--- config.mk ---
export PLATFORM = ihp-sg13g2
export DESIGN_NAME = clk_div_multi
export DESIGN_NICKNAME = d
export VERILOG_FILES = /design/src/rtl/clk_div_pkg.sv /design/src/rtl/clk_div_ch.sv /design/src/rtl/clk_div_multi.sv
export SDC_FILE = /design/constraint.sdc
export NUM_CORES = 1
export LEC_CHECK = 0
export ABC_AREA = 0
export BUFFER_PORTS_ARGS = -buffer_cell sg13g2_buf_2
export CAP_MARGIN = 20
export CORE_ASPECT_RATIO = 0.75
export CORE_MARGIN = 25
export CORE_UTILIZATION = 38
export CTS_CLUSTER_DIAMETER = 200
export CTS_CLUSTER_SIZE = 6
export DETAILED_ROUTE_END_ITERATION = 6
export PLACE_DENSITY = 0.57
export SLEW_MARGIN = 30
export SYNTH_ARGS = -nofsm -noshare
export SYNTH_HDL_FRONTEND = slang
export SYNTH_SLANG_ARGS = --single-unit
--- constraint.sdc ---
create_clock -name i_clk_ref -period 1.7 [get_ports i_clk_ref]
set_input_delay 0.17 -clock i_clk_ref [delete_from_list [all_inputs] [get_ports i_clk_ref]]
set_output_delay 0.17 -clock i_clk_ref [all_outputs]
set_load 0.1 [all_outputs]
--- src/rtl/clk_div_pkg.sv ---
// Shared constants and types for the multi-channel clock divider.
package clk_div_pkg;

  localparam int DIV_MIN_RATIO = 2;
  localparam int DIV_RST_CNT   = 1;
  localparam int DIV_W_DEFAULT = 8;

  typedef enum logic {
    CH_BYPASS = 1'b0,
    CH_DIVIDE = 1'b1
  } ch_mode_e;

endpackage

--- src/rtl/clk_div_ch.sv ---
// Single divider channel: integer ratio divider with a bypass mux.
// Optional rise strobe output enabled by CLK_DIV_MULTI_PULSE_EN.
//
// mode      | meaning
// CH_BYPASS | en low or ratio < 2: clock passes through, counters held
// CH_DIVIDE | divided clock driven from div_q
module clk_div_ch
  import clk_div_pkg::*;
#(
  parameter int DIV_W = DIV_W_DEFAULT
) (
  input  logic             clk_ref_i,
  input  logic             rst_i,
  input  logic             en_i,
  input  logic [DIV_W-1:0] ratio_i,
  output logic             div_clk_o,
  output logic [DIV_W-1:0] ratio_act_o
`ifdef CLK_DIV_MULTI_PULSE_EN
  ,
  output logic             rise_pulse_o
`endif
);

  logic [DIV_W-1:0] act_q, act_d;
  logic [DIV_W-1:0] cnt_q, cnt_d;
  logic             div_q, div_d;
  logic [DIV_W-1:0] phase_len;
  logic             phase_done;
  ch_mode_e         mode;

  // Mode decode and phase length; high phase takes the extra cycle of odd ratios.
  always_comb begin
    mode       = (en_i && (act_q >= DIV_W'(DIV_MIN_RATIO))) ? CH_DIVIDE : CH_BYPASS;
    phase_len  = div_q ? ((act_q >> 1) + {{(DIV_W-1){1'b0}}, act_q[0]}) : (act_q >> 1);
    phase_done = (cnt_q >= phase_len);
  end

  // Next-state: count within a phase, toggle at phase end, reload ratio only at period end.
  always_comb begin
    act_d = act_q;
    cnt_d = cnt_q;
    div_d = div_q;
    if (mode == CH_BYPASS) begin
      act_d = ratio_i;
      cnt_d = DIV_W'(DIV_RST_CNT);
      div_d = 1'b0;
    end else if (phase_done) begin
      div_d = ~div_q;
      cnt_d = DIV_W'(DIV_RST_CNT);
      if (div_q) act_d = ratio_i;
    end else begin
      cnt_d = cnt_q + 1'b1;
    end
  end

  // State registers with synchronous reset.
  always_ff @(posedge clk_ref_i) begin
    if (rst_i) begin
      act_q <= '0;
      cnt_q <= DIV_W'(DIV_RST_CNT);
      div_q <= 1'b0;
    end else begin
      act_q <= act_d;
      cnt_q <= cnt_d;
      div_q <= div_d;
    end
  end

`ifdef CLK_DIV_MULTI_PULSE_EN
  logic pulse_q;

  // Strobe registered alongside the low->high toggle so it aligns with the first high cycle.
  always_ff @(posedge clk_ref_i) begin
    if (rst_i) pulse_q <= 1'b0;
    else       pulse_q <= (mode == CH_DIVIDE) && phase_done && !div_q;
  end

  assign rise_pulse_o = pulse_q;
`endif

  assign div_clk_o   = (mode == CH_DIVIDE) ? div_q : clk_ref_i;
  assign ratio_act_o = act_q;

endmodule

--- src/rtl/clk_div_multi.sv ---
// Multi-channel clock divider top: slices the ratio bus and instantiates
// one clk_div_ch per channel. Optional rise strobe port: CLK_DIV_MULTI_PULSE_EN.
module clk_div_multi
  import clk_div_pkg::*;
#(
  parameter int NUM_CH = 4,
  parameter int DIV_W  = DIV_W_DEFAULT
) (
  input  logic                    i_clk_ref,
  input  logic                    i_rst,
  input  logic [NUM_CH-1:0]       i_clk_en,
  input  logic [NUM_CH*DIV_W-1:0] i_div_ratio,
  output logic [NUM_CH-1:0]       o_div_clk,
  output logic [NUM_CH*DIV_W-1:0] o_ratio_act
`ifdef CLK_DIV_MULTI_PULSE_EN
  ,
  output logic [NUM_CH-1:0]       o_rise_pulse
`endif
);

  for (genvar k = 0; k < NUM_CH; k++) begin : g_ch
    clk_div_ch #(
      .DIV_W(DIV_W)
    ) u_ch (
      .clk_ref_i   (i_clk_ref),
      .rst_i       (i_rst),
      .en_i        (i_clk_en[k]),
      .ratio_i     (i_div_ratio[k*DIV_W +: DIV_W]),
      .div_clk_o   (o_div_clk[k]),
      .ratio_act_o (o_ratio_act[k*DIV_W +: DIV_W])
`ifdef CLK_DIV_MULTI_PULSE_EN
      ,
      .rise_pulse_o(o_rise_pulse[k])
`endif
    );
  end

endmodule

==> Yosys cells after proc, flatten, opt, wreduce, memory -nomap -nowiden <==
Cells that the tools add are included.
Widths: inputs -> output; s select.
{ "classes": {"n_addsub": 8, "n_lt_le_gt_ge": 8, "eq_ne": 8, "muxes": 24, "n_bitwise": 8, "n_reduce_logical": 16} }
{ "ops": {"columns": ["op", "count"], "rows": [
  ["$mux 8", 16],
  ["$add 7x1->8", 4],
  ["$add 8x1->8 const B", 4],
  ["$ge 8x2->1 const B", 4],
  ["$ge 8x8->1", 4],
  ["$ne 2x1->1 const B", 8],
  ["$reduce_or 3->1", 4],
  ["$mux 1", 8],
  ["$not 1->1", 8],
  ["$reduce_and 2->1", 4],
  ["$reduce_or 2->1", 4],
  ["$logic_and 1x1->1", 4]
]} }
{ "totals": {"reg_bits": 68, "inputBits": 38, "output_inout_bits": 36, "wordCells": 84} }

==> Longest topological paths before layout <==
Gate-level depths: netlist of run 1.
{ "logic_depth": {"depth_word": 5, "mapped_depth": 12, "ltp_nobuf": 8} }

==> Modules after synthesis <==
Synthesis of run 1 repeated with hierarchy kept, for this count alone.
{ "hier_totals": {"cells_unflattened": 576, "area_unflattened_um2": 8534.9} }
{ "modules_own_cells": {"columns": ["mod", "n_inst", "cells_per_inst", "area_per_inst_um2", "seq_area_each_um2"], "rows": [
  ["clk_div_ch", 4, 144, 2133.7, 832.8]
]} }

==> impl_metrics.ini, run 1 <==
[status]
outcome = finished, violations left
violations = max-fanout violations

[logic_synthesis]
syn_area_per_cell_um2 = 14.6
yosysWarningCount = 1
yosysSeqAreaShare_pct = 40.4
ys_types = 35
synthCells = 566
synth_area_um2 = 8260
ys_ff_latch = 68

[worst_setup_path]
r2r_start = g_ch[3].u_ch.ratio_act_o[1]
end_kind = flip-flop
cp-start-kind = flip-flop
cp_data_required_time_ns = 1.93
r2r_setup_slack_ns = 0.1
cp_max_fo = 8
r2r_cells = 9
r2r-end = g_ch[3].u_ch.cnt_q[2]
path_class = flip-flop to flip-flop
cp.arrival_ns = 1.83

[worst_hold_path]
hp-start = i_div_ratio[18]
hold_path_class = input pin to flip-flop
whs_path_depth = 3
hold_end = g_ch[2].u_ch.ratio_act_o[2]

[cells_and_area]
fill_cells = 1227
diodes = 0
areaGrowthSynthToFinish_pct = 28.5
drive_gt1_share_pct = 18.0
fin_area_um2 = 10600
nets = 790
final_util_pct = 50.2
final_cells = 766

[timing]
hold_violations = 0
fmax_mhz = 624
setup_viol = 0
rsz0062_at_grt = true
drv_fanout = 1
finalClockSkew_ns = 0.00676
period_share_pct = 94.3
setup_slack_ns = 0.0974
worst_pin_slew_ns = 0.249
slew_headroom_pct = 90.1
drv_slew = 0
period_minus_slack_ns = 1.60

[routing]
viasPerCell = 5.47
drc = 0
vias = 4189
ant_nets = 0
wl_per_cell_um = 22.9
drt_pass1_iterations = 4
wl_um = 17500
drt-initial-drc-count = 232

[pwr]
p_leak_nw = 722
swShare_pct = 31.3
peakVddDrop_mv = 9.33
p_sw_mw = 2.21
p_comb_share_pct = 24.5
total_power_mw = 7.04
clkPwrFrac_pct = 38.1
seq_power_share_pct = 37.4
internal-power_mw = 4.84
power.density_nw_per_um2 = 664

[floorplan]
coreArea_um2 = 21100
rows = 33
ios = 74
tap_cells = 0
initial_core_util_pct = 39.1
die-area_um2 = 39100
die_h_um = 178
die_w_um = 220

[place]
routabilityCongestion = 0.536
placed_area_um2 = 9220
numPortBuffers = 73
pre_cts_slack_ns = 0.0145
placed_cells = 697
dpl.hpwl_um = 13400

[clock_tree]
cts_tree = done
cts.clk_slew.worst_paths_ns = 0.03
clock_latency_ns = 0.36

[global_route]
grt_usage_pct = 6.22
grt_pass1_vias = 4426
grt_pass1_wl_um = 27800
grt_max_degree = 17
gr-total-overflow = 0
antenna_found_initial = 0

[run]
cap_viol_max_count = 0
==> through the flow <==
stage | TNS (ns) | hold WS, ns
finish | 0 | 0.0308
global route | -0.0783 | 0.0124
CTS | 0 | 0.0140
detailed placement | 0 | 0.314
global placement | 0 | 0.308
floorplan | 0 | 0.280
==> cell usage after synthesis (all sizes together) <==
| cell | count | share of area (%) |
|---|---|---|
| dfrbpq | 68 | 40 |
| nor2 | 58 | 5.1 |
| nand2 | 56 | 5.0 |
| buf | 47 | 6.3 |
| nor2b | 39 | 4.3 |
| o21ai | 35 | 3.8 |
| nand2b | 34 | 3.7 |
| a21oi | 33 | 3.8 |
| inv | 29 | 1.9 |
| xnor2 | 25 | 4.4 |
| mux2 | 22 | 4.9 |
| nand3 | 17 | 1.9 |
| nand4 | 17 | 2.2 |
| nor3 | 13 | 1.4 |
| a21o | 10 | 1.5 |
| a221oi | 10 | 1.8 |
| a22oi | 10 | 1.3 |
| and2 | 10 | 1.1 |
| nor4 | 8 | 1.2 |
| xor2 | 8 | 1.4 |
| and4 | 6 | 1.1 |
| nand3b | 3 | 0.46 |
| or2 | 3 | 0.33 |
| and3 | 2 | 0.31 |
| or3 | 2 | 0.31 |
| tiehi | 1 | 0.088 |
==> sequential cells by signal, summed over array words and instances, names as in the netlist <==
signal	count
g_ch.u_ch.ratio_act_o	32
g_ch.u_ch.div_q	4
g_ch.u_ch.cnt_q	32
==> critical path, cell delays in order (launching register included) <==
cell and delay (ns):
dfrbpq_2 0.23, and4_1 0.23, a221oi_1 0.09, a221oi_1 0.19, or3_1 0.15, o21ai_1 0.07
nor3_1 0.19, o21ai_1 0.10, buf_1 0.15, nor2_1 0.08
==> worst max-delay path by stage <==
stage,start,endpoint,slack [ns]
after floorplan,g_ch[3].u_ch.ratio_act_o[1],g_ch[3].u_ch.ratio_act_o[4],0.008
after global placement,g_ch[1].u_ch.ratio_act_o[2],g_ch[1].u_ch.ratio_act_o[3],0.08
after detailed placement,g_ch[1].u_ch.ratio_act_o[2],g_ch[1].u_ch.ratio_act_o[7],0.01
after CTS,g_ch[1].u_ch.ratio_act_o[2],g_ch[1].u_ch.ratio_act_o[7],0.003
after global routing,g_ch[1].u_ch.ratio_act_o[0],g_ch[1].u_ch.cnt_q[0],-0.02
final,g_ch[3].u_ch.ratio_act_o[1],g_ch[3].u_ch.cnt_q[2],0.1
==> routing by layer <==
| metal | part of all wire [%] | vias to the layer above | GRT usage [%] | routed length (um) |
|---|---|---|---|---|
| Metal1 | - | 2268 | - | - |
| Metal2 | 49 | 1853 | 14.3 | 8640 |
| Metal5 | 0 | - | 0 | 0 |
| Metal3 | 49 | 68 | 10.9 | 8630 |
| Metal4 | 1.4 | 0 | 0.0456 | 248 |
==> power by group through the flow <==
stage	combinational, mW	sequential (mW)	clock [mW]
3_5_place_dp	1.67	2.66	0.359
5_1_grt	1.85	2.67	2.83
6_report	1.72	2.64	2.68
2_1_floorplan	0.951	3.05	0.341
3_3_place_gp	1.64	2.65	0.359
4_1_cts	1.69	2.64	2.72
==> area by class of cell <==
type                            count  area [um^2]  share of cell area, %
Clock buffer                       29          920                   8.67
Clock inverter                     12         65.3                  0.616
Inverter                           29          158                   1.49
Multi-Input combinational cell    421         4270                   40.3
Sequential cell                    68         3370                   31.7
Tie cell                           68          494                   4.65
Timing Repair Buffer              139         1330                   12.6
==> layout by cell type, fill, tap and decap left out, drive strengths merged <==
cell type / synthesis / final
a21o: 10 / 10
xnor2: 25 / 25
a221oi: 10 / 10
mux2: 22 / 22
nand3: 17 / 17
xor2: 8 / 8
nand4: 17 / 17
nand2: 56 / 56
nand3b: 3 / 3
buf: 47 / 154
inv: 29 / 41
dfrbpq: 68 / 68
or2: 3 / 3
nor3: 13 / 13
nor2: 58 / 58
and4: 6 / 6
nand2b: 34 / 34
nor4: 8 / 8
a22oi: 10 / 10
and2: 10 / 10
o21ai: 35 / 35
or3: 2 / 2
nor2b: 39 / 39
tiehi: 1 / 68
dlygate4sd3: 0 / 14
and3: 2 / 2
a21oi: 33 / 33
==> repair_timing <==
item                                    4_1_cts  5_1_grt
pin swaps                                     1       19
gates cloned                                  0        0
endpoints found under the setup margin        3       63
hold buffers                                 14        0
setup buffers                                 0       18
gates resized for setup                       0       16
hold endpoints to repair                     14        0
==> logic make-up after synthesis <==
group | after synthesis | synth area share [%]
simple gates | 268 | 28.4
compound gates | 98 | 12.3
buf+inv | 76 | 8.18
flops | 68 | 40.4
xor+xnor | 33 | 5.80
mux | 22 | 4.86
other cells | 1 | 0.0879
No activity file was read; power rests on OpenSTA's default activity.
==> inputs of run 2 (changes only) <==
--- a/config.mk
+++ b/config.mk
@@ -9,7 +9,6 @@
 export BUFFER_PORTS_ARGS = -buffer_cell sg13g2_buf_2
 export CAP_MARGIN = 20
 export CORE_ASPECT_RATIO = 0.75
-export CORE_MARGIN = 25
 export CORE_UTILIZATION = 38
 export CTS_CLUSTER_DIAMETER = 200
 export CTS_CLUSTER_SIZE = 6
==> impl_metrics.ini, run 2 (synthesis gave the netlist of run 1 again) <==
[status]
outcome = finished, violations left
violations = max-fanout violations

[place]
numPortBuffers = 73
routabilityCongestion = 0.532
placed_area_um2 = 9210
pre_cts_slack_ns = -0.00281
dpl.hpwl_um = 12700

[clock_tree]
cts.clk_slew.worst_paths_ns = 0.03
clock_latency_ns = 0.35
cts_tree = done

[timing]
period_share_pct = 95.1
fmax_mhz = 618
slew_headroom_pct = 90.7
tns_ns = 0
setup_viol = 0
worst_hold_slack_ns = 0.0268
period_minus_slack_ns = 1.62
hold_violations = 0
setup_slack_ns = 0.0826
drv_fanout = 1
finalClockSkew_ns = 0.00424
worst_pin_slew_ns = 0.234
rsz0062_at_grt = true
drv_slew = 0

[worst_setup_path]
path_class = flip-flop to flip-flop
r2r-end = g_ch[3].u_ch.ratio_act_o[4]
endpoint = g_ch[3].u_ch.ratio_act_o[4]
r2r_setup_slack_ns = 0.08
cp.arrival_ns = 1.85
cp_data_required_time_ns = 1.93
crit_start = g_ch[3].u_ch.ratio_act_o[1]
r2r_start = g_ch[3].u_ch.ratio_act_o[1]
cp_max_fo = 8
end_kind = flip-flop
r2r_cells = 8
cp-start-kind = flip-flop

[global_route]
antenna_found_initial = 0
grt_pass1_vias = 4270
grt_usage_pct = 6.84
gr-total-overflow = 0
grt_max_degree = 17
grt_pass1_wl_um = 26500

[routing]
wl_um = 16500
drt-initial-drc-count = 221
ant_nets = 0
drc = 0
viasPerCell = 5.55
vias = 4193
drt_pass1_iterations = 4
wl_metal4_um = 371
metal2_length_um = 8080
wl_per_cell_um = 21.9
route.metal3.wl_um = 8070

[floorplan]
coreArea_um2 = 21200
die-area_um2 = 33400
initial_core_util_pct = 38.9
die_h_um = 163
ios = 74
die_w_um = 205
tap_cells = 0
rows = 33

[worst_hold_path]
hold_path_class = input pin to flip-flop
whs_path_depth = 3

[pwr]
p_sw_mw = 2.20
peakVddDrop_mv = 12.9
seq_power_share_pct = 37.6
p_comb_share_pct = 24.3
clkPwrFrac_pct = 38.1
internal-power_mw = 4.82
swShare_pct = 31.3
power.density_nw_per_um2 = 670
total_power_mw = 7.02
p_leak_nw = 729

[cells_and_area]
nets = 779
drive_gt1_share_pct = 18.5
final_common_cell = buf_2
diodes = 0
final_cell_mix = buf_2, tiehi, nor2_1
fin_area_um2 = 10500
areaGrowthSynthToFinish_pct = 27.0

[run]
cap_viol_max_count = 0
-- run 2: cell types whose count changed in the layout (fill, tap and decap cells not counted), moves of 2 or more --
cell / change
buf_1: -16
buf_2: +9
buf_4: -2
nand2_1: +2
nand2_2: -2
-- run 2: per-stage QoR --
stage	utilization [%]	std cells
after floorplan	-	633
after global placement	43.4	695
after detailed placement	43.4	695
after CTS	48.9	747
after global routing	49.5	755
final	49.5	755
-- run 2: layout make-up --
class	instances	area, um^2
Clock buffer	29	920
Timing Repair Buffer	128	1230
Fill cell	1255	10700
Inverter	29	158
Clock inverter	12	65.3
Multi-Input combinational cell	421	4250
Tie cell	68	494
Sequential cell	68	3370
-- run 2: power groups by stage --
stage / Clock [mW] / Sequential (mW) / Combinational, mW
2_1_floorplan: 0.341 / 3.05 / 0.951
3_3_place_gp: 0.359 / 2.65 / 1.62
3_5_place_dp: 0.359 / 2.66 / 1.64
4_1_cts: 2.71 / 2.64 / 1.67
5_1_grt: 2.83 / 2.68 / 1.84
6_report: 2.68 / 2.64 / 1.70
-- run 2: what timing repair did --
item / CTS / global route
hold buffers: 13 / 0
endpoints found under the hold margin: 13 / 0
endpoints found under the setup margin: 1 / 53
resized for setup: 0 / 12
setup buffers: 2 / 8
pin swaps: 1 / 16
-- run 2: worst min-delay path by stage --
stage / to / slack, ns / startpoint
3_3_place_gp: g_ch[2].u_ch.cnt_q[0] / 0.32 / g_ch[2].u_ch.cnt_q[0]
6_report: g_ch[0].u_ch.ratio_act_o[1] / 0.03 / i_div_ratio[1]
3_5_place_dp: g_ch[2].u_ch.cnt_q[0] / 0.32 / g_ch[2].u_ch.cnt_q[0]
5_1_grt: g_ch[2].u_ch.ratio_act_o[3] / 0.01 / i_div_ratio[19]
2_1_floorplan: g_ch[0].u_ch.ratio_act_o[3] / 0.28 / i_div_ratio[3]
4_1_cts: g_ch[0].u_ch.ratio_act_o[1] / 0.008 / i_div_ratio[1]
-- run 2: layer usage --
metal | part of all wire, % | vias up | global-route usage [%]
Metal1 | - | 2253 | -
Metal2 | 49 | 1847 | 15.8
Metal3 | 49 | 93 | 11.9
Metal4 | 2.2 | 0 | 0
Metal5 | 0 | - | 0
-- run 2: worst max-delay path: stages, from the launching register on --
cell	delay (ns)
dfrbpq_2	0.23
nand4_1	0.23
or2_1	0.20
a22oi_1	0.10
nand3_1	0.11
nor4_2	0.15
nor2_1	0.08
a21o_2	0.23
mux2_1	0.16
